This run uses the ASAP7 PDK with modified .lib files. The gates' delay, capacitance and power values were changed, so the results differ from those of the original ASAP7. The other PDK files (.lef, .gds, wire RC) are unchanged.

===== src/rtl/dec_sample_serializer_if.sv =====
`default_nettype none
// ============================================================================
// Module   : dec_sample_serializer_if
// Brief    : Sample-in / serial-out bundle of the decimated-sample serializer.
// Revision : 1.0 - initial release
// ============================================================================
interface dec_sample_serializer_if #(
    parameter int DATA_BITS  = 16,
    parameter int FIFO_DEPTH = 4
);
    logic                          in_valid;
    logic [DATA_BITS-1:0]          in_data;
    logic                          enable;
    logic                          clr_ovf;
    logic                          sclk;
    logic                          sdata;
    logic                          sframe;
    logic [$clog2(FIFO_DEPTH):0]   fifo_level;
    logic                          overflow;
    logic                          busy;

    modport master (
        output in_valid, in_data, enable, clr_ovf,
        input  sclk, sdata, sframe, fifo_level, overflow, busy
    );

    modport slave (
        input  in_valid, in_data, enable, clr_ovf,
        output sclk, sdata, sframe, fifo_level, overflow, busy
    );
endinterface
`default_nettype wire


===== src/rtl/dec_sample_serializer.sv =====
`default_nettype none
// ============================================================================
// Module   : dec_sample_serializer
// Brief    : Buffers decimated samples in a FIFO and shifts them out MSB-first
//            on a sclk/sdata/sframe link, flagging dropped samples.
// Revision : 1.0 - initial release
// ============================================================================
module dec_sample_serializer #(
    parameter int DATA_BITS  = 16,
    parameter int FIFO_DEPTH = 4,
    parameter int DIV        = 4
) (
    input  wire logic              clk,
    input  wire logic              rst_n,
    dec_sample_serializer_if.slave bus
);

    localparam int PTR_W = $clog2(FIFO_DEPTH);
    localparam int LVL_W = PTR_W + 1;
    localparam int BIT_W = (DATA_BITS > 1) ? $clog2(DATA_BITS) : 1;
    localparam int DIV_W = $clog2(DIV);

    localparam logic [LVL_W-1:0] c_full_lvl = LVL_W'(FIFO_DEPTH);
    localparam logic [BIT_W-1:0] c_bit_last = BIT_W'(DATA_BITS - 1);
    localparam logic [DIV_W-1:0] c_div_last = DIV_W'(DIV - 1);
    localparam logic [DIV_W-1:0] c_half_m1  = DIV_W'(DIV / 2 - 1);

    typedef enum logic [1:0] {
        S_IDLE  = 2'd0,
        S_SHIFT = 2'd1,
        S_GAP   = 2'd2
    } state_t;

    state_t               state_q, state_d;
    logic [PTR_W-1:0]     wr_ptr_q, wr_ptr_d;
    logic [PTR_W-1:0]     rd_ptr_q, rd_ptr_d;
    logic [LVL_W-1:0]     level_q, level_d;
    logic                 overflow_q, overflow_d;
    logic [DATA_BITS-1:0] shreg_q, shreg_d;
    logic [BIT_W-1:0]     bit_cnt_q, bit_cnt_d;
    logic [DIV_W-1:0]     div_cnt_q, div_cnt_d;
    logic                 sclk_q, sclk_d;
    logic                 sdata_q, sdata_d;
    logic                 sframe_q, sframe_d;
    logic                 busy_q, busy_d;

    logic [DATA_BITS-1:0] fifo_mem [FIFO_DEPTH];

    logic                 w_full;
    logic                 w_empty;
    logic                 w_pop;
    logic                 w_push;
    logic                 w_drop;
    logic [DATA_BITS-1:0] w_head;

    assign w_full  = (level_q == c_full_lvl);
    assign w_empty = (level_q == '0);
    assign w_pop   = (state_q == S_IDLE) && bus.enable && !w_empty;
    // A pop on the same edge frees the slot, so a write while full still lands.
    assign w_push  = bus.in_valid && (!w_full || w_pop);
    assign w_drop  = bus.in_valid && w_full && !w_pop;
    assign w_head  = fifo_mem[rd_ptr_q];

    always_ff @(posedge clk) begin
        if (w_push) begin
            fifo_mem[wr_ptr_q] <= bus.in_data;
        end
    end

    always_comb begin
        wr_ptr_d   = w_push ? wr_ptr_q + PTR_W'(1) : wr_ptr_q;
        rd_ptr_d   = w_pop  ? rd_ptr_q + PTR_W'(1) : rd_ptr_q;
        level_d    = level_q;
        if (w_push && !w_pop) begin
            level_d = level_q + LVL_W'(1);
        end else if (w_pop && !w_push) begin
            level_d = level_q - LVL_W'(1);
        end
        overflow_d = overflow_q;
        if (w_drop) begin
            overflow_d = 1'b1;
        end else if (bus.clr_ovf) begin
            overflow_d = 1'b0;
        end
    end

    always_comb begin
        state_d   = state_q;
        shreg_d   = shreg_q;
        bit_cnt_d = bit_cnt_q;
        div_cnt_d = div_cnt_q;
        sclk_d    = sclk_q;
        sdata_d   = sdata_q;
        sframe_d  = sframe_q;

        unique case (state_q)
            S_IDLE: begin
                sclk_d   = 1'b0;
                sdata_d  = 1'b0;
                sframe_d = 1'b0;
                if (w_pop) begin
                    shreg_d   = w_head;
                    sdata_d   = w_head[DATA_BITS-1];
                    sframe_d  = 1'b1;
                    bit_cnt_d = '0;
                    div_cnt_d = '0;
                    state_d   = S_SHIFT;
                end
            end
            S_SHIFT: begin
                if (div_cnt_q == c_div_last) begin
                    div_cnt_d = '0;
                    sclk_d    = 1'b0;
                    if (bit_cnt_q == c_bit_last) begin
                        sframe_d = 1'b0;
                        sdata_d  = 1'b0;
                        state_d  = S_GAP;
                    end else begin
                        bit_cnt_d = bit_cnt_q + BIT_W'(1);
                        shreg_d   = {shreg_q[DATA_BITS-2:0], 1'b0};
                        sdata_d   = shreg_q[DATA_BITS-2];
                    end
                end else begin
                    div_cnt_d = div_cnt_q + DIV_W'(1);
                    // sclk rises once the next cycle enters the second half-bit.
                    sclk_d    = (div_cnt_q >= c_half_m1);
                end
            end
            S_GAP: begin
                if (div_cnt_q == c_div_last) begin
                    div_cnt_d = '0;
                    state_d   = S_IDLE;
                end else begin
                    div_cnt_d = div_cnt_q + DIV_W'(1);
                end
            end
            default: begin
                state_d = S_IDLE;
            end
        endcase

        busy_d = (state_d != S_IDLE);
    end

    always_ff @(posedge clk or negedge rst_n) begin
        if (!rst_n) begin
            state_q    <= S_IDLE;
            wr_ptr_q   <= '0;
            rd_ptr_q   <= '0;
            level_q    <= '0;
            overflow_q <= 1'b0;
            shreg_q    <= '0;
            bit_cnt_q  <= '0;
            div_cnt_q  <= '0;
            sclk_q     <= 1'b0;
            sdata_q    <= 1'b0;
            sframe_q   <= 1'b0;
            busy_q     <= 1'b0;
        end else begin
            state_q    <= state_d;
            wr_ptr_q   <= wr_ptr_d;
            rd_ptr_q   <= rd_ptr_d;
            level_q    <= level_d;
            overflow_q <= overflow_d;
            shreg_q    <= shreg_d;
            bit_cnt_q  <= bit_cnt_d;
            div_cnt_q  <= div_cnt_d;
            sclk_q     <= sclk_d;
            sdata_q    <= sdata_d;
            sframe_q   <= sframe_d;
            busy_q     <= busy_d;
        end
    end

    assign bus.sclk       = sclk_q;
    assign bus.sdata      = sdata_q;
    assign bus.sframe     = sframe_q;
    assign bus.fifo_level = level_q;
    assign bus.overflow   = overflow_q;
    assign bus.busy       = busy_q;

endmodule
`default_nettype wire


===== src/flat_wrapper.sv =====
// flat-port wrapper written by rule: the top's interface ports become plain ports
module dec_sample_serializer_flat 
#(
    parameter int DATA_BITS  = 16,
    parameter int FIFO_DEPTH = 4,
    parameter int DIV        = 4
)
  (clk, rst_n, bus_in_valid, bus_in_data, bus_enable, bus_clr_ovf, bus_sclk, bus_sdata, bus_sframe, bus_fifo_level, bus_overflow, bus_busy);
  dec_sample_serializer_if #(.DATA_BITS(DATA_BITS), .FIFO_DEPTH(FIFO_DEPTH)) bus_i ();
  input  wire logic clk;
  input  wire logic rst_n;
  input wire logic [$bits(bus_i.in_valid)-1:0] bus_in_valid;
  input wire logic [$bits(bus_i.in_data)-1:0] bus_in_data;
  input wire logic [$bits(bus_i.enable)-1:0] bus_enable;
  input wire logic [$bits(bus_i.clr_ovf)-1:0] bus_clr_ovf;
  output wire logic [$bits(bus_i.sclk)-1:0] bus_sclk;
  output wire logic [$bits(bus_i.sdata)-1:0] bus_sdata;
  output wire logic [$bits(bus_i.sframe)-1:0] bus_sframe;
  output wire logic [$bits(bus_i.fifo_level)-1:0] bus_fifo_level;
  output wire logic [$bits(bus_i.overflow)-1:0] bus_overflow;
  output wire logic [$bits(bus_i.busy)-1:0] bus_busy;
  assign bus_i.in_valid = bus_in_valid;
  assign bus_i.in_data = bus_in_data;
  assign bus_i.enable = bus_enable;
  assign bus_i.clr_ovf = bus_clr_ovf;
  assign bus_sclk = bus_i.sclk;
  assign bus_sdata = bus_i.sdata;
  assign bus_sframe = bus_i.sframe;
  assign bus_fifo_level = bus_i.fifo_level;
  assign bus_overflow = bus_i.overflow;
  assign bus_busy = bus_i.busy;
  dec_sample_serializer #(.DATA_BITS(DATA_BITS), .FIFO_DEPTH(FIFO_DEPTH), .DIV(DIV)) u_core (.clk(clk), .rst_n(rst_n), .bus(bus_i));
endmodule

===== config.mk =====
export PLATFORM = asap7
export DESIGN_NAME = dec_sample_serializer_flat
export DESIGN_NICKNAME = d
export VERILOG_FILES = /design/src/rtl/dec_sample_serializer_if.sv /design/src/rtl/dec_sample_serializer.sv /design/src/flat_wrapper.sv
export SDC_FILE = /design/constraint.sdc
export NUM_CORES = 1
export LEC_CHECK = 0
export BUFFER_PORTS_ARGS = -buffer_cell BUFx2_ASAP7_75t_R
export CAP_MARGIN = 20
export CORE_UTILIZATION = 55
export CORNER = TC
export CTS_CLUSTER_SIZE = 16
export DETAILED_ROUTE_END_ITERATION = 10
export PLACE_DENSITY = 0.78
export SYNTH_ARGS = -nofsm -noshare
export SYNTH_HDL_FRONTEND = slang
export SYNTH_SLANG_ARGS = --single-unit
export TC_NLDM_LIB_FILES = /design/modified/asap7sc7p5t_AO_RVT_TT_nldm_211120.lib /design/modified/asap7sc7p5t_INVBUF_RVT_TT_nldm_220122.lib /design/modified/asap7sc7p5t_OA_RVT_TT_nldm_211120.lib /design/modified/asap7sc7p5t_SIMPLE_RVT_TT_nldm_211120.lib /design/modified/asap7sc7p5t_SEQ_RVT_TT_nldm_220123.lib

===== constraint.sdc =====
# times in ps, capacitances in fF
create_clock -name clk -period 190 [get_ports clk]
set_input_delay 19 -clock clk [delete_from_list [all_inputs] [get_ports clk]]
set_output_delay 19 -clock clk [all_outputs]
set_load 2 [all_outputs]

===== asap7_excerpts/config.mk =====
# Some lines of asap7/config.mk
# A value set with ?= is a default, which the design's own settings replace.
export DONT_USE_CELLS          = *x1p*_ASAP7* *xp*_ASAP7*
export DONT_USE_CELLS          += SDF* ICG*
export PLACE_DENSITY ?= 0.60
export MIN_ROUTING_LAYER       ?= M2
export MIN_CLK_ROUTING_LAYER   ?= M4
export MAX_ROUTING_LAYER       ?= M7

===== asap7_excerpts/tech.lef =====
# Some lines of asap7/lef/asap7_tech_1x_201209.lef
LAYER M1
  TYPE ROUTING ;
  DIRECTION VERTICAL ;
  PITCH 0.036 ;
  WIDTH 0.018 ;
END M1
LAYER M2
  TYPE ROUTING ;
  DIRECTION HORIZONTAL ;
  WIDTH 0.018 ;
  PITCH 0.045 0.036 ;
END M2
LAYER M3
  TYPE ROUTING ;
  DIRECTION VERTICAL ;
  PITCH 0.036 ;
  WIDTH 0.018 ;
END M3
LAYER M4
  TYPE ROUTING ;
  DIRECTION HORIZONTAL ;
  PITCH 0.048 ;
  WIDTH 0.024 ;
END M4
LAYER M5
  TYPE ROUTING ;
  DIRECTION VERTICAL ;
  PITCH 0.048 ;
  WIDTH 0.024 ;
END M5
LAYER M6
  TYPE ROUTING ;
  DIRECTION HORIZONTAL ;
  PITCH 0.064 ;
  WIDTH 0.032 ;
END M6
LAYER M7
  TYPE ROUTING ;
  DIRECTION VERTICAL ;
  PITCH 0.064 ;
  WIDTH 0.032 ;
  TYPE ROUTING ;
  DIRECTION VERTICAL ;
END M7
# Some lines of asap7/lef/asap7sc7p5t_28_R_1x_220121a.lef
SITE asap7sc7p5t
  CLASS CORE ;
  SIZE 0.054 BY 0.270 ;
END asap7sc7p5t

===== asap7_excerpts/setRC.tcl =====
# Some lines of asap7/setRC.tcl
# kohm/um and fF/um, for estimates until the routed wires are extracted.
set_layer_rc -layer M2 -resistance 4.62311E-02 -capacitance 1.84542E-01
set_layer_rc -layer M3 -resistance 3.63251E-02 -capacitance 1.53955E-01
set_layer_rc -layer M4 -resistance 2.03083E-02 -capacitance 1.89434E-01
set_layer_rc -layer M5 -resistance 1.93005E-02 -capacitance 1.71593E-01
set_layer_rc -layer M6 -resistance 1.18619E-02 -capacitance 1.76146E-01
set_layer_rc -layer M7 -resistance 1.25311E-02 -capacitance 1.47030E-01
set_wire_rc -signal -resistance 3.23151E-02 -capacitance 1.73323E-01
set_wire_rc -clock -resistance 5.13971E-02 -capacitance 1.44549E-01

===== asap7_excerpts/modified/cells.lib =====
/* modified .lib (not the original values) */
/* An excerpt, not the whole library; the values are the modified ones that the flow read. It holds,
   for a selection of cell families, the type with the most instances after synthesis (run 1). It
   also covers part of the worst setup path after layout (run 1). Some of that path's arcs have
   their delay table, with only the index points near the path's slews and loads. The other tables
   are samples, cut to their first index points. All files have the units and conditions of the
   first. Other cells, attributes and tables are omitted. */
/* /design/modified/asap7sc7p5t_AO_RVT_TT_nldm_211120.lib (modified) */
library (asap7sc7p5t_AO_RVT_TT_nldm_211120) {
  delay_model : table_lookup;
  capacitive_load_unit (1,ff);
  leakage_power_unit : "1pW";
  time_unit : "1ps";
  voltage_unit : "1V";
  input_threshold_pct_fall : 50;
  input_threshold_pct_rise : 50;
  nom_voltage : 0.7;
  output_threshold_pct_fall : 50;
  output_threshold_pct_rise : 50;
  slew_lower_threshold_pct_fall : 10;
  slew_lower_threshold_pct_rise : 10;
  slew_upper_threshold_pct_fall : 90;
  slew_upper_threshold_pct_rise : 90;
  lu_table_template (delay_template_7x7_x1) {
    variable_1 : input_net_transition;
    variable_2 : total_output_net_capacitance;
  }
  power_lut_template (power_template_7x7_x1) {
    variable_1 : input_transition_time;
    variable_2 : total_output_net_capacitance;
  }
  cell (AO21x1_ASAP7_75t_R) {
    area : 0.08748;
    leakage_power () {
      value : 316.679;
    }
    pin (Y) {
      direction : output;
      function : "(A1 * A2) + (B)";
      timing () {
        related_pin : "A1";
        timing_sense : positive_unate;
        timing_type : combinational;
        cell_rise (delay_template_7x7_x1) {
          index_1 ("5, 10");
          index_2 ("0.72, 1.44");
          values ( \
            "12.9579, 15.5013", \
            "13.819, 16.361" \
          );
        }
      }
      internal_power () {
        related_pin : "B";
        when : "(!A1 * !A2)";
        rise_power (power_template_7x7_x1) {
          index_1 ("5, 10");
          index_2 ("0.72, 1.44");
          values ( \
            "0.0859112, 0.0893571", \
            "0.0823752, 0.0856264" \
          );
        }
      }
    }
    pin (A1) {
      direction : input;
      capacitance : 0.567145;
      rise_capacitance : 0.567145;
      fall_capacitance : 0.558429;
    }
    pin (A2) {
      direction : input;
      capacitance : 0.58142;
      rise_capacitance : 0.58142;
      fall_capacitance : 0.581002;
    }
    pin (B) {
      direction : input;
      capacitance : 0.582152;
      rise_capacitance : 0.5758;
      fall_capacitance : 0.582152;
    }
  }
}
/* /design/modified/asap7sc7p5t_INVBUF_RVT_TT_nldm_220122.lib (modified) */
library (asap7sc7p5t_INVBUF_RVT_TT_nldm_211120) {
  lu_table_template (delay_template_7x7_x1) {
    variable_1 : input_net_transition;
    variable_2 : total_output_net_capacitance;
  }
  cell (BUFx2_ASAP7_75t_R) {
    area : 0.0729;
    leakage_power () {
      value : 270.123;
    }
    pin (Y) {
      direction : output;
      function : "A";
    }
    pin (A) {
      direction : input;
      capacitance : 0.448794;
      rise_capacitance : 0.448794;
      fall_capacitance : 0.448753;
    }
  }
  cell (BUFx3_ASAP7_75t_R) {
    area : 0.08748;
    pin (Y) {
      direction : output;
      function : "A";
      timing () {
        related_pin : "A";
        timing_sense : positive_unate;
        timing_type : combinational;
        cell_rise (delay_template_7x7_x1) {
          index_1 ("20, 40, 80");
          index_2 ("5.76, 11.52, 23.04");
          values ( \
            "16.7158, 21.5519, 31.0795", \
            "20.0443, 24.9414, 34.4588", \
            "24.526, 29.4269, 38.962" \
          );
        }
      }
    }
    pin (A) {
      direction : input;
      capacitance : 0.528856;
      rise_capacitance : 0.528856;
      fall_capacitance : 0.528835;
    }
  }
  cell (INVx1_ASAP7_75t_R) {
    area : 0.04374;
    leakage_power () {
      value : 114.084;
    }
    pin (Y) {
      direction : output;
      function : "!A";
      timing () {
        related_pin : "A";
        timing_sense : negative_unate;
        timing_type : combinational;
        cell_rise (delay_template_7x7_x1) {
          index_1 ("5, 10, 20");
          index_2 ("0.72, 1.44, 2.88");
          values ( \
            "4.62779, 6.59364, 10.4356", \
            "5.82857, 7.78265, 11.5996", \
            "7.76744, 10.23, 14.1803" \
          );
        }
      }
    }
    pin (A) {
      direction : input;
      capacitance : 0.582732;
      rise_capacitance : 0.582732;
      fall_capacitance : 0.582468;
    }
  }
}
/* /design/modified/asap7sc7p5t_OA_RVT_TT_nldm_211120.lib (modified) */
library (asap7sc7p5t_OA_RVT_TT_nldm_211120) {
  lu_table_template (delay_template_7x7_x1) {
    variable_1 : input_net_transition;
    variable_2 : total_output_net_capacitance;
  }
  cell (OA211x2_ASAP7_75t_R) {
    area : 0.11664;
    leakage_power () {
      value : 377.101;
    }
    pin (Y) {
      direction : output;
      function : "(A1 * B * C) + (A2 * B * C)";
    }
    pin (A1) {
      direction : input;
      capacitance : 0.522258;
      rise_capacitance : 0.516942;
      fall_capacitance : 0.522258;
    }
    pin (A2) {
      direction : input;
      capacitance : 0.553092;
      rise_capacitance : 0.552817;
      fall_capacitance : 0.553092;
    }
    pin (B) {
      direction : input;
      capacitance : 0.421379;
      rise_capacitance : 0.421379;
      fall_capacitance : 0.414677;
    }
    pin (C) {
      direction : input;
      capacitance : 0.432766;
      rise_capacitance : 0.432766;
      fall_capacitance : 0.423566;
    }
  }
  cell (OA31x2_ASAP7_75t_R) {
    area : 0.2187;
    pin (Y) {
      direction : output;
      function : "(A1 * B1) + (A2 * B1) + (A3 * B1)";
      timing () {
        related_pin : "A1";
        timing_sense : positive_unate;
        timing_type : combinational;
        cell_rise (delay_template_7x7_x1) {
          index_1 ("10, 20");
          index_2 ("1.44, 2.88");
          values ( \
            "22.1488, 25.194", \
            "24.4805, 27.5291" \
          );
        }
      }
    }
    pin (A1) {
      direction : input;
      capacitance : 0.943479;
      rise_capacitance : 0.926152;
      fall_capacitance : 0.943479;
    }
    pin (A2) {
      direction : input;
      capacitance : 0.948359;
      rise_capacitance : 0.932768;
      fall_capacitance : 0.948359;
    }
    pin (A3) {
      direction : input;
      capacitance : 1.13809;
      rise_capacitance : 1.13809;
      fall_capacitance : 1.13652;
    }
    pin (B1) {
      direction : input;
      capacitance : 0.536926;
      rise_capacitance : 0.536926;
      fall_capacitance : 0.528632;
    }
  }
}
/* /design/modified/asap7sc7p5t_SIMPLE_RVT_TT_nldm_211120.lib (modified) */
library (asap7sc7p5t_SIMPLE_RVT_TT_nldm_211120) {
  lu_table_template (delay_template_7x7_x1) {
    variable_1 : input_net_transition;
    variable_2 : total_output_net_capacitance;
  }
  power_lut_template (power_template_7x7_x1) {
    variable_1 : input_transition_time;
    variable_2 : total_output_net_capacitance;
  }
  cell (AND3x1_ASAP7_75t_R) {
    area : 0.08748;
    leakage_power () {
      value : 260.968;
    }
    pin (Y) {
      direction : output;
      function : "(A * B * C)";
      timing () {
        related_pin : "A";
        timing_sense : positive_unate;
        timing_type : combinational;
        cell_rise (delay_template_7x7_x1) {
          index_1 ("5, 10, 20");
          index_2 ("0.72, 1.44, 2.88");
          values ( \
            "14.2371, 16.6956, 20.9002", \
            "15.0794, 17.5687, 21.725", \
            "16.9423, 19.3601, 23.5573" \
          );
        }
      }
      internal_power () {
        related_pin : "C";
        rise_power (power_template_7x7_x1) {
          index_1 ("5, 10, 20");
          index_2 ("0.72, 1.44, 2.88");
          values ( \
            "0.0865348, 0.0903096, 0.0943668", \
            "0.0836892, 0.087291, 0.0913725", \
            "0.079494, 0.0827619, 0.0847894" \
          );
        }
      }
    }
    pin (A) {
      direction : input;
      capacitance : 0.518984;
      rise_capacitance : 0.51841;
      fall_capacitance : 0.518984;
    }
    pin (B) {
      direction : input;
      capacitance : 0.486653;
      rise_capacitance : 0.486653;
      fall_capacitance : 0.476169;
    }
    pin (C) {
      direction : input;
      capacitance : 0.486015;
      rise_capacitance : 0.486015;
      fall_capacitance : 0.474564;
    }
  }
  cell (NAND2x1_ASAP7_75t_R) {
    area : 0.08748;
    leakage_power () {
      value : 177.909;
    }
    pin (Y) {
      direction : output;
      function : "(!A) + (!B)";
    }
    pin (A) {
      direction : input;
      capacitance : 1.04959;
      rise_capacitance : 1.04959;
      fall_capacitance : 1.01121;
    }
    pin (B) {
      direction : input;
      capacitance : 1.04975;
      rise_capacitance : 1.04817;
      fall_capacitance : 1.04975;
    }
  }
  cell (NAND2x2_ASAP7_75t_R) {
    area : 0.1458;
    pin (Y) {
      direction : output;
      function : "(!A) + (!B)";
      timing () {
        related_pin : "B";
        timing_sense : negative_unate;
        timing_type : combinational;
        cell_rise (delay_template_7x7_x1) {
          index_1 ("10, 20");
          index_2 ("2.88, 5.76");
          values ( \
            "11.0769, 15.9546", \
            "14.043, 18.9252" \
          );
        }
      }
    }
    pin (A) {
      direction : input;
      capacitance : 2.03737;
      rise_capacitance : 2.03737;
      fall_capacitance : 1.95839;
    }
    pin (B) {
      direction : input;
      capacitance : 2.16189;
      rise_capacitance : 2.16043;
      fall_capacitance : 2.16189;
    }
  }
  cell (NOR2x1_ASAP7_75t_R) {
    area : 0.08748;
    leakage_power () {
      value : 215.005;
    }
    pin (Y) {
      direction : output;
      function : "(!A * !B)";
      timing () {
        related_pin : "A";
        timing_sense : negative_unate;
        timing_type : combinational;
        cell_rise (delay_template_7x7_x1) {
          index_1 ("5, 10, 20");
          index_2 ("0.72, 1.44");
          values ( \
            "7.69181, 10.017", \
            "8.93795, 11.2815", \
            "10.9165, 13.5242" \
          );
        }
      }
    }
    pin (A) {
      direction : input;
      capacitance : 1.19162;
      rise_capacitance : 1.14685;
      fall_capacitance : 1.19162;
    }
    pin (B) {
      direction : input;
      capacitance : 1.21044;
      rise_capacitance : 1.21044;
      fall_capacitance : 1.2075;
    }
  }
  cell (OR3x1_ASAP7_75t_R) {
    area : 0.08748;
    leakage_power () {
      value : 171.889;
    }
    pin (Y) {
      direction : output;
      function : "(A) + (B) + (C)";
    }
    pin (A) {
      direction : input;
      capacitance : 0.567849;
      rise_capacitance : 0.567849;
      fall_capacitance : 0.565836;
    }
    pin (B) {
      direction : input;
      capacitance : 0.53094;
      rise_capacitance : 0.520073;
      fall_capacitance : 0.53094;
    }
    pin (C) {
      direction : input;
      capacitance : 0.531214;
      rise_capacitance : 0.519334;
      fall_capacitance : 0.531214;
    }
  }
  cell (OR3x2_ASAP7_75t_R) {
    area : 0.10206;
    pin (Y) {
      direction : output;
      function : "(A) + (B) + (C)";
      timing () {
        related_pin : "A";
        timing_sense : positive_unate;
        timing_type : combinational;
        cell_fall (delay_template_7x7_x1) {
          index_1 ("10, 20");
          index_2 ("1.44, 2.88, 5.76, 11.52");
          values ( \
            "26.6728, 29.9491, 35.1808, 43.8985", \
            "28.7234, 31.9963, 37.2314, 45.9666" \
          );
        }
      }
    }
    pin (A) {
      direction : input;
      capacitance : 0.567802;
      rise_capacitance : 0.567802;
      fall_capacitance : 0.567088;
    }
    pin (B) {
      direction : input;
      capacitance : 0.529068;
      rise_capacitance : 0.518151;
      fall_capacitance : 0.529068;
    }
    pin (C) {
      direction : input;
      capacitance : 0.557251;
      rise_capacitance : 0.546139;
      fall_capacitance : 0.557251;
    }
  }
  cell (OR4x1_ASAP7_75t_R) {
    area : 0.10206;
    pin (Y) {
      direction : output;
      function : "(A) + (B) + (C) + (D)";
      timing () {
        related_pin : "D";
        timing_sense : positive_unate;
        timing_type : combinational;
        cell_fall (delay_template_7x7_x1) {
          index_1 ("20, 40, 80");
          index_2 ("0.72, 1.44, 2.88");
          values ( \
            "31.2437, 34.4662, 39.678", \
            "33.9393, 37.1524, 42.3378", \
            "37.808, 41.1215, 46.5125" \
          );
        }
      }
    }
    pin (A) {
      direction : input;
      capacitance : 0.572328;
      rise_capacitance : 0.572328;
      fall_capacitance : 0.568798;
    }
    pin (B) {
      direction : input;
      capacitance : 0.529781;
      rise_capacitance : 0.519431;
      fall_capacitance : 0.529781;
    }
    pin (C) {
      direction : input;
      capacitance : 0.525866;
      rise_capacitance : 0.515548;
      fall_capacitance : 0.525866;
    }
    pin (D) {
      direction : input;
      capacitance : 0.544543;
      rise_capacitance : 0.5326;
      fall_capacitance : 0.544543;
    }
  }
  cell (TIEHIx1_ASAP7_75t_R) {
    area : 0.04374;
    leakage_power () {
      value : 1.43801;
    }
    pin (H) {
      direction : output;
      function : "1";
    }
  }
  cell (XNOR2x2_ASAP7_75t_R) {
    area : 0.16038;
    leakage_power () {
      value : 638.65;
    }
    pin (Y) {
      direction : output;
      function : "(A * B) + (!A * !B)";
      timing () {
        related_pin : "A";
        timing_sense : positive_unate;
        timing_type : combinational;
        when : "B";
        cell_rise (delay_template_7x7_x1) {
          index_1 ("5, 10, 20");
          index_2 ("1.44, 2.88");
          values ( \
            "23.9082, 27.943", \
            "25.1688, 29.2031", \
            "27.6232, 31.6442" \
          );
        }
      }
    }
    pin (A) {
      direction : input;
      capacitance : 1.15746;
      rise_capacitance : 1.15239;
      fall_capacitance : 1.15746;
    }
    pin (B) {
      direction : input;
      capacitance : 1.11901;
      rise_capacitance : 1.11901;
      fall_capacitance : 0.994566;
    }
  }
}
/* /design/modified/asap7sc7p5t_SEQ_RVT_TT_nldm_220123.lib (modified) */
library (asap7sc7p5t_SEQ_RVT_TT_nldm_220123) {
  lu_table_template (delay_template_7x7) {
    variable_1 : input_net_transition;
    variable_2 : total_output_net_capacitance;
  }
  power_lut_template (passive_power_template_7x1) {
    variable_1 : input_transition_time;
  }
  cell (DFFASRHQNx1_ASAP7_75t_R) {
    area : 0.37908;
    pin (QN) {
      direction : output;
      function : "IQN";
      timing () {
        related_pin : "CLK";
        timing_sense : non_unate;
        timing_type : rising_edge;
        cell_fall (delay_template_7x7) {
          index_1 ("5, 10, 20");
          index_2 ("0.72, 1.44");
          values ( \
            "42.8994, 47.6691", \
            "44.3028, 49.0835", \
            "47.0559, 51.8379" \
          );
        }
      }
    }
    pin (CLK) {
      direction : input;
      capacitance : 0.546221;
      rise_capacitance : 0.546221;
      fall_capacitance : 0.544093;
    }
    pin (D) {
      direction : input;
      capacitance : 0.662781;
      rise_capacitance : 0.662781;
      fall_capacitance : 0.659331;
    }
    pin (RESETN) {
      direction : input;
      capacitance : 0.872952;
      rise_capacitance : 0.872952;
      fall_capacitance : 0.870042;
    }
    pin (SETN) {
      direction : input;
      capacitance : 1.27375;
      rise_capacitance : 1.27114;
      fall_capacitance : 1.27375;
    }
    ff (IQN,IQNN) {
      clear : "!SETN";
      clocked_on : "CLK";
      next_state : "!D";
      preset : "!RESETN";
    }
  }
  cell (DFFHQNx1_ASAP7_75t_R) {
    area : 0.2916;
    leakage_power () {
      value : 374.471;
    }
    pin (QN) {
      direction : output;
      function : "IQN";
    }
    pin (CLK) {
      direction : input;
      capacitance : 0.560188;
      rise_capacitance : 0.559871;
      fall_capacitance : 0.560188;
      internal_power () {
        when : "(!D * !QN)";
        fall_power (passive_power_template_7x1) {
          index_1 ("5, 10");
          values ( \
            "0.602529, 0.598925" \
          );
        }
      }
    }
    pin (D) {
      direction : input;
      capacitance : 0.65941;
      rise_capacitance : 0.65941;
      fall_capacitance : 0.655733;
    }
    ff (IQN,IQNN) {
      clocked_on : "CLK";
      next_state : "!D";
    }
  }
}

Results with the modified .lib:
# The excerpt's cells in the synthesized netlist (run 1)
synth_cells_by_type:
  columns: ["cell_type", "count", "total_area_um2"]
  rows:
  - ["AO21x1", 104, 9.098]
  - ["INVx1", 100, 4.374]
  - ["AND3x1", 68, 5.949]
  - ["DFFHQNx1", 64, 18.662]
  - ["DFFASRHQNx1", 35, 13.268]
  - ["NAND2x1", 26, 2.274]
  - ["NOR2x1", 22, 1.925]
  - ["BUFx2", 21, 1.531]
  - ["OA211x2", 19, 2.216]
  - ["OA31x2", 15, 3.280]
  - ["BUFx3", 9, 0.787]
  - ["XNOR2x2", 5, 0.802]
  - ["OR3x1", 3, 0.262]
  - ["OR4x1", 2, 0.204]
  - ["NAND2x2", 1, 0.146]
  - ["OR3x2", 1, 0.102]
  - ["TIEHIx1", 1, 0.044]
  - ["types not in the excerpt (19)", 56, 6.896]
  - ["total", 552, 71.821]

# Worst setup path after layout (run 1), arc by arc
# Extracted parasitics: loads include the wires, and delays are computed at the effective capacitance, not at the whole load.
layout_launch:
  path_kind: "register to register"
  launch_clk_at_ps: 39.4
layout_arcs:
  columns: ["cell_type", "arc", "edge_in_out", "input_wire_delay_ps", "in_slew_ps", "output_load_fF", "arc_delay_ps"]
  rows:
  - ["DFFASRHQNx1", "CLK to QN", "rise to fall", 0.0, 19.2, 1.28, 50.5]
  - ["OR4x1", "D to Y", "fall to fall", 0.1, 21.4, 1.72, 35.6]
  - ["OR3x2", "A to Y", "fall to fall", 0.3, 17.1, 2.91, 31.3]
  - ["NAND2x2", "B to Y", "fall to rise", 0.3, 15.7, 3.64, 13.8]
  - ["BUFx3", "A to Y", "rise to rise", 0.5, 20.5, 6.21, 16.7]
  - ["OA31x2", "A1 to Y", "rise to rise", 1.3, 15.2, 0.78, 21.9]
layout_path_end:
  arrival_time_ps: 211.7
  required_ps: 215.8
  slack_ps: 4.0

Results with the modified .lib:
==> summary.md, run 1 <==
| Metric | Value |
|---|---|
| Vias | 5121 |
| Tightest slew margin relative to the limit | between 60% and 70% |
| Biggest fanout along the worst timing path | 6 |
| Reg2Reg Depth | 5 |
| Final weighted congestion of routability-driven global placement | around 0.55 |
| Final hold vios | 0 |
| Iter 0 DRT Violations | between 100 and 150 |
| Worst voltage drop across the vdd grid | 12740 uV |
| Register-to-register setup slack | roughly 4 ps |
| Timing startpoint of the critical path | u_core.bit_cnt_q[2] |
| Worst clock skew | approximately 2.6 ps |
| Measured slew at the worst slew-check pin | around 110 ps |
| Final hold slack | ~3.4 ps |
| Final worst path period share | between 90% and 100% |
| Maximum number of pins on one net before global-route repair | 36 |
| H-Tree Depth | 3 |
| Type of element capturing the critical path | flop |
| HPWL after detailed placement | 929.7 um |
| Max Transition Viols Final | 0 |
| Vertical die dimension | around 13 um |
| Synthesized instance count | around 550 |
| Total Routing Usage GR | 9.432% |
| Vias in the first global route | 4628 |
| Max Cap Viol | 0 |
| Type of the most critical hold path | in -> async |
| Arrival time of data at the critical path endpoint | around 210 ps |
| Total of flip-flops plus latches after synthesis | 99 |
| Post-synthesis cell area | roughly 72 um^2 |
| Area of the multi-input gates | approximately 32 um^2 |
| Final min period | approximately 190 ps |
| Final standard cell count with taps included and fillers excluded | 736 |
| Chip width | ~13 um |
| Average wire per cell in the routed design | about 1.8 um |
| Routed wire length on M3 | ~650 um |
| Average size of a mapped cell | around 0.13 um^2 |
| CTS clk-pin slew, worst paths | ~19 ps |
| Total instance count after detailed placement | roughly 700 |
| Area inside the core boundary | 129.2 um^2 |
| Wire length of the first global-routing pass | between 2 and 2.5 mm |
| Syn. warnings | 1 |
| Top Ports | 29 |
| Worst flop-to-flop path startpoint | u_core.bit_cnt_q[2] |
| Crit path to | u_core.shreg_q[4] |
| DRC violation count after routing | 0 |
| Die area | around 180 um^2 |
| Residual antenna-violating net count after detailed routing | 0 |
| Crit path launch type | flop |
| Total number of nets in the final design | 668 |
| Cts bufs inserted | 9 |
| CTS tree | built |
| Destination of the worst register-to-register timing path | u_core.shreg_q[4] |
| Clock latency of the later-clocked register in the worst-skew pair | 40 ps |
| Power density over the cells | about 41000 nW/um^2 |
| Maximum buffer depth of the clock tree | 2 |
| Count of endpoints failing setup in the final report | 0 |
| Number of fill cells | 640 |
| Antenna Cells | 0 |
| CP required | around 220 ps |
| Sinks on the clock net | 99 |
| WS Path Type | reg -> reg |
| Average via count per standard cell | around 7 |
| First-pass detailed-route iteration total | 3 |
| Sum of M4 wire segment lengths after detailed routing | 140 um |
| Fmax | between 5000 and 6000 MHz |
| Cell Rows | between 40 and 50 |
| Root buf cell | BUFx4 |
| Share of post-route cells with drive strength above 1 | between 20% and 30% |
| Port bufs | 28 |
| Standby leakage power | between 100 and 150 nW |
| Wire length reported by the detailed router | around 1.3 mm |
| Sequential cell area | roughly 32 um^2 |
| Starting density of the core | between 50 and 60% |
| Synthesis-to-layout area growth | 13.01% |
| Run status | finished, final reports clean |
| Number of unique standard cell types used by synthesis | 36 |
| M2 wire length | about 500 um |
| Unrepaired setup endpoints after global routing | false |
| Sequential fraction of the synthesis area | between 40% and 50% |
| Congestion Overflow GR | 0 |
[synthesized netlist by cell type]
| cell type | n | area share [%] |
|---|---|---|
| INVx1 | 100 | 6.1 |
| OA21x2 | 5 | 0.71 |
| BUFx12f | 1 | 0.37 |
| OA211x2 | 19 | 3.1 |
| AO221x2 | 1 | 0.22 |
| AND5x1 | 1 | 0.16 |
| OR5x1 | 1 | 0.16 |
| DFFHQNx1 | 64 | 26 |
| BUFx3 | 9 | 1.1 |
| DFFASRHQNx1 | 35 | 18 |
| BUFx8 | 3 | 0.73 |
| AND4x1 | 2 | 0.28 |
| XOR2x2 | 2 | 0.45 |
| AO22x1 | 1 | 0.18 |
| BUFx4f | 1 | 0.16 |
| TIEHIx1 | 1 | 0.061 |
| BUFx2 | 21 | 2.1 |
| AND4x2 | 1 | 0.16 |
| NOR2x1 | 22 | 2.7 |
| AOI21x1 | 2 | 0.32 |
| AND3x1 | 68 | 8.3 |
| OR3x1 | 3 | 0.37 |
| AND2x2 | 8 | 0.97 |
| NAND3x1 | 2 | 0.45 |
| NAND2x2 | 1 | 0.20 |
| OR3x2 | 1 | 0.14 |
| OR4x1 | 2 | 0.28 |
| NAND2x1 | 26 | 3.2 |
| OAI22x1 | 1 | 0.20 |
| AO21x1 | 104 | 13 |
| OAI21x1 | 4 | 0.65 |
| AOI22x1 | 1 | 0.20 |
| XNOR2x2 | 5 | 1.1 |
| BUFx6f | 3 | 0.61 |
| AO32x1 | 16 | 2.6 |
| OA31x2 | 15 | 4.6 |
[layout by cell type, fill, tap and decap left out, types with 3 or more instances in the layout]
| cell type | n |
|---|---|
| TIEHIx1 | 35 |
| OAI21x1 | 4 |
| DFFASRHQNx1 | 35 |
| AO32x1 | 16 |
| AO21x1 | 104 |
| BUFx3 | 33 |
| OR3x1 | 3 |
| NAND2x1 | 26 |
| BUFx6f | 8 |
| XNOR2x2 | 5 |
| INVx1 | 100 |
| AND3x1 | 68 |
| NOR2x1 | 22 |
| DFFHQNx1 | 64 |
| BUFx4 | 9 |
| BUFx2 | 50 |
| AND2x2 | 8 |
| OA21x2 | 5 |
| OA31x2 | 15 |
| OA211x2 | 19 |
[worst max-delay path, cell delays in order (launching register included)]
cell and delay [ps]:
DFFASRHQNx1 51, OR4x1 36, OR3x2 31, NAND2x2 14, BUFx3 17, OA31x2 22
[kinds of logic (layout without fill, tap and decap cells)]
family	Yosys count	count (layout)	share of synthesized area (%)
AOI/OAI and AO/OA	169	169	25.42
and+or+nand+nor	138	138	17.32
buffers and inverters	138	204	11.19
DFF	99	99	44.46
xor gates and xnor gates	7	7	1.563
other	1	35	0.06090
[area by class of cell]
class | count | share of cell area (%)
sequential | 99 | 39.34
multi-input combinational | 314 | 39.20
timing repair buffer | 88 | 9.089
inverter | 100 | 5.389
tap | 84 | 3.018
clock buffer | 14 | 1.922
tie | 35 | 1.886
clock inverter | 2 | 0.1617
[state kept, by name (all words and copies together) (netlist names), 2 cells and up]
signal                 cells
u_core.wr_ptr_q            2
u_core.div_cnt_q           2
u_core.bit_cnt_q           4
u_core.shreg_q            15
u_core.state_q             2
u_core.rd_ptr_q            2
u_core.bus.fifo_level      3
u_core.fifo_mem           64
[worst min-delay path by stage]
stage	start	endpoint	slack, ps	cells after the start
floorplan	rst_n	u_core.bit_cnt_q[0]	2	0
global placement	bus_clr_ovf	u_core.bus.overflow	26	2
detailed placement	bus_clr_ovf	u_core.bus.overflow	26	2
CTS	bus_in_data[15]	u_core.fifo_mem[2][15]	0.4	3
global route	rst_n	u_core.bus.overflow	3	2
finish	rst_n	u_core.bus.overflow	3	2
[metrics by stage]
| step | utilization [%] | setup TNS [ps] | total power, mW | setup WS [ps] | instance area [um^2] |
|---|---|---|---|---|---|
| after floorplan | - | -154.3 | 2.731 | -12.82 | 73.31 |
| after global placement | 60.22 | 0 | 2.928 | 8.145 | 77.81 |
| after detailed placement | 60.22 | 0 | 2.960 | 4.048 | 77.81 |
| after CTS | 62.60 | 0 | 3.348 | 0.6162 | 80.89 |
| after global routing | 62.82 | 0 | 3.473 | 0.7782 | 81.17 |
| final | 62.82 | 0 | 3.360 | 4.011 | 81.17 |
[timing repair]
action	4_1_cts	5_1_grt
endpoints found under the setup margin	0	48
resized for setup	0	1
endpoints found under the hold margin	81	2
hold buffers	19	1
setup buffers	0	2
[routing by layer]
| metal | part of all wire, % | up-vias | global-route usage, % |
|---|---|---|---|
| M7 | 0 | - | 0 |
| M6 | 0 | 0 | 0 |
| M5 | 1.9 | 0 | 2.691 |
| M4 | 11 | 26 | 2.041 |
| M3 | 49 | 315 | 18.81 |
| M2 | 38 | 2775 | 22.56 |
| M1 | - | 2005 | - |
[report_power, final]
group / total, mW / internal, mW / switching (mW)
Sequential: 1.33 / 1.18 / 0.145
Clock: 0.392 / 0.178 / 0.215
Combinational: 1.64 / 0.796 / 0.844
No activity file was read; power rests on OpenSTA's default activity.
==> inputs of run 2 (changes only) <==
Settings changed: ABC_AREA set to 1, GPL_TIMING_DRIVEN set to 0.
Results with the modified .lib:
==> run 2 against run 1 <==
Net effect: the flow now finishes with violations (hold timing); sequential share of layout area shrank 0.86 points; cell count shrank 0.41%; sequential cell count is the same; critical path type unchanged; largest cell class is now multi-input gates; largest power group unchanged; highest routed layer unchanged.
==> summary.md, run 2 <==
| Metric | Value |
|---|---|
| Final cell utilization of the core | 63.32% (+0.50 points) |
| Reg2Reg Depth | 8 (+3) |
| Biggest fanout along the worst timing path | 10 (+4) |
| WS Path Type | reg -> reg |
| Most frequent standard cell in the layout excluding fill and tap cells | NAND2x1 |
| Sum of M4 wire segment lengths after detailed routing | 120 um (-14%) |
| Share of post-route cells with drive strength above 1 | 30.20% (+5.4 points) |
| Setup slack of the critical path after layout | 6.176 ps (+2.166 ps) |
| Syn. warnings | 1 (unchanged) |
| Maximum number of pins on one net before global-route repair | 36 (unchanged) |
| Proportion of power drawn by combinational gates | 54.0% (+5.2 points) |
| M2 wire length | 489 um (-3.9%) |
| Dominant combinational cell family by area after synthesis | compound AO/OA/AOI/OAI gates |
| H-Tree Depth | 3 (unchanged) |
| CP required | 221 ps (+5 ps) |
| Top post-synthesis cells by count | NAND2x1, AO21x1, INVx1 |
| Final min period | 183.8 ps (-2.166 ps) |
| Final hold slack | -0.2340 ps (-3.674 ps) |
| Most frequent cell after synthesis | NAND2x1 |
| Ys flop type | DFFHQNx1 |
| Tightest slew margin relative to the limit | 62.78% (-1.4 points) |
| Standby leakage power | 136.0 nW (+4.4%) |
| Area share of xor/xnor cells in the synthesized design | 0.8690% (-0.69 points) |
| Total Routing Usage GR | 9.463% (+0.031 points) |
| Leading cell types in the layout, fill and taps excluded | NAND2x1, AO21x1, INVx1 |
| Cell Rows | 42 (unchanged) |
| Adder-cell area share of the yosys netlist | 0% (unchanged) |
| Root buf cell | BUFx4 |
| Synth top area share | 25.28% (-0.70 points) |
| Sequential fraction of the synthesis area | 43.25% (-1.2 points) |
| Congestion Overflow GR | 0 (unchanged) |
| Starting density of the core | 56.33% (+0.75 points) |
| First-pass detailed-route iteration total | 3 (unchanged) |
| Clock network power share | 9.3% (-2.4 points) |
| Internal power contribution | 2.392 mW (+11%) |
| Synthesized instance count | 552 (unchanged) |
| DRC violation count after routing | 0 (unchanged) |
| Violations in the final reports | hold timing |
| Largest register FFs | 64 (unchanged) |
| Die area | 184.6 um^2 (+2.4%) |
| Unrepaired setup endpoints after global routing | false |
| Total number of nets in the final design | 665 (-0.45%) |
| Worst voltage drop across the vdd grid | 12750 uV (about the same) |
| Wire length reported by the detailed router | 1.319 mm (-0.38%) |
| Number of unique standard cell types used by synthesis | 32 (-11%) |
| Average via count per standard cell | 6.461 (-7.1%) |
| Port bufs | 18 (-36%) |
| HPWL after detailed placement | 936.4 um (+0.72%) |
| Synthesis-to-layout area growth | 12.40% |
| Chip width | 13.59 um (+1.2%) |
| Count of endpoints failing setup in the final report | 0 (unchanged) |
| Final hold vios | 2 (+2) |
| Biggest regs | u_core.fifo_mem: 64 flops, u_core.shreg_q: 15 flops, u_core.bit_cnt_q: 4 flops |
| Crit path launch type | flop |
| Run status | finished, violations left |
| Sinks on the clock net | 99 (unchanged) |
| Post-synthesis simple-gate area fraction | 19.69% (+2.4 points) |
| Top cell type by total area after synthesis | DFFHQNx1 |
| Placed inst area | 79.07 um^2 (+1.6%) |
| Vias | 4736 (-7.5%) |
| Power density over the cells | 46370 nW/um^2 (+12%) |
| Worst clock skew | 2.908 ps (+0.3454 ps) |
| Area inside the core boundary | 131.0 um^2 (+1.4%) |
| Vias in the first global route | 4618 (-0.22%) |
| Final worst path period share | 96.75% (-1.1 points) |
| Type of element capturing the critical path | flop |
| Register share of total power | 36.7% (-2.8 points) |
| Register-to-register setup slack | 6 ps (+2 ps) |
| Clock latency of the later-clocked register in the worst-skew pair | 40 ps (about the same) |
| Layout Cell Area excl Fill | 82.97 um^2 (+2.2%) |
| Minimum setup slack after placement | -6.173 ps (-10.22 ps) |
| Average wire per cell in the routed design | 1.799 um (about the same) |
| Destination of the worst register-to-register timing path | u_core.fifo_mem[2][15] |
| Max Transition Viols Final | 0 (unchanged) |
| Top Ports | 29 (unchanged) |
| Routed wire length on M3 | 683 um (+5.4%) |
| Fraction of power spent switching nets | 37.82% (+2.0 points) |
| Total of flip-flops plus latches after synthesis | 99 (unchanged) |
| Iter 0 DRT Violations | 78 (-34%) |
| Arrival time of data at the critical path endpoint | 215 ps (+3 ps) |
| CTS tree | built |
| Biggest area contributors in the synthesized netlist | DFFHQNx1, DFFASRHQNx1, NAND2x1 |
| Sw Pwr | 1.455 mW (+21%) |
| Cts bufs inserted | 9 (unchanged) |
| Average size of a mapped cell | 0.1337 um^2 (+2.8%) |
| Worst flop-to-flop path startpoint | u_core.bus.fifo_level[2] |
| Maximum buffer depth of the clock tree | 2 (unchanged) |
| Vertical die dimension | 13.59 um (+1.2%) |
| Post-synthesis cell area | 73.82 um^2 (+2.8%) |
| Antenna Cells | 0 (unchanged) |
| Fmax | 5440 MHz (+1.2%) |
| CTS clk-pin slew, worst paths | 20 ps (about the same) |
| Residual antenna-violating net count after detailed routing | 0 (unchanged) |
| Compound-cell area share of the yosys netlist | 25.44% (about the same) |
| Measured slew at the worst slew-check pin | 119.1 ps (+4.552 ps) |
| Max Cap Viol | 0 (unchanged) |
| Type of the most critical hold path | in -> async |
| Final weighted congestion of routability-driven global placement | 0.5262 (-4.8%) |
| Wire length of the first global-routing pass | 2.192 mm (+0.32%) |
| Register ranked first by flip-flop count | u_core.fifo_mem |
| Total power | 3.848 mW (+15%) |
| Share of flip-flops with an asynchronous set or reset | 35.35% (unchanged) |
## run 2: cell types whose count changed after synthesis, sizes merged, moves of 14 or more
cell	change
NAND2	+55
AO21	-33
OA211	-19
AND3	-57
OAI21	+45
OA31	-15
AND2	+32
AO32	-15
OA21	+31
INV	-30
NOR2	-14
## run 2: worst max path at each step
| stage | from | endpoint | depth (start not counted) |
|---|---|---|---|
| after global placement | u_core.bus.fifo_level[1] | u_core.fifo_mem[2][6] | 7 |
| after detailed placement | u_core.bus.fifo_level[1] | u_core.fifo_mem[2][6] | 7 |
| after global routing | u_core.bit_cnt_q[2] | u_core.shreg_q[8] | 8 |
| final | u_core.bus.fifo_level[2] | u_core.fifo_mem[2][15] | 8 |
| after CTS | u_core.bit_cnt_q[0] | u_core.shreg_q[4] | 8 |
| after floorplan | u_core.state_q[1] | u_core.bit_cnt_q[0] | 8 |
## run 2: timing repair
action	4_1_cts	5_1_grt
setup endpoints to repair	74	15
hold buffers	14	0
gates resized for setup	0	2
pin swaps	1	2
setup buffers	9	6
endpoints found under the hold margin	76	0
## run 2: cell type report
type / instances / area [um^2]
plain buffers: 43 / 4.724
clock buffers: 9 / 0.9185
clock inverters: 7 / 0.6269
fillers: 724 / 48.07
inverters: 70 / 3.193
multi-input cells: 339 / 33.96
flip-flops and latches: 99 / 31.93
well taps: 84 / 2.449
tie cells: 35 / 1.531
repair buffers: 47 / 3.645
## run 2: logic make-up after synthesis
logic type,count (synthesis)
AOI/OAI and AO/OA,181
and+or+nand+nor,154
buffers and inverters,113
DFF,99
xor gates and xnor gates,4
other,1
## run 2: critical path, cell delays in order, from the launching register on
cell and delay [ps]:
DFFASRHQNx1 59, INVx4 9, AND3x1 18, AOI21x1 16
AND3x1 15, BUFx6f 12, BUFx6f 14, NAND2x1 11
OA21x2 17
## run 2: per-layer routing
| layer | global-route usage [%] | share of wire [%] | vias up |
|---|---|---|---|
| M1 | - | - | 1912 |
| M2 | 21.40 | 37 | 2590 |
| M3 | 19.81 | 52 | 211 |
| M4 | 2.153 | 9.1 | 23 |
| M5 | 2.664 | 2.0 | 0 |
| M6 | 0 | 0 | 0 |
| M7 | 0 | 0 | - |
## run 2: stage by stage
| stage | std cells | setup TNS [ps] |
|---|---|---|
| floorplan | 586 | 0 |
| global placement | 688 | -52.53 |
| detailed placement | 688 | -197.3 |
| CTS | 727 | 0 |
| global route | 733 | 0 |
| finish | 733 | 0 |
## run 2: power groups by stage
stage          combinational, mW  clock (mW)  sequential, mW
5_1_grt                     2.18       0.379            1.43
2_1_floorplan               1.75           0            1.43
4_1_cts                     2.05       0.360            1.41
3_3_place_gp                1.94           0            1.45
3_5_place_dp                1.97           0            1.46
6_report                    2.08       0.359            1.41
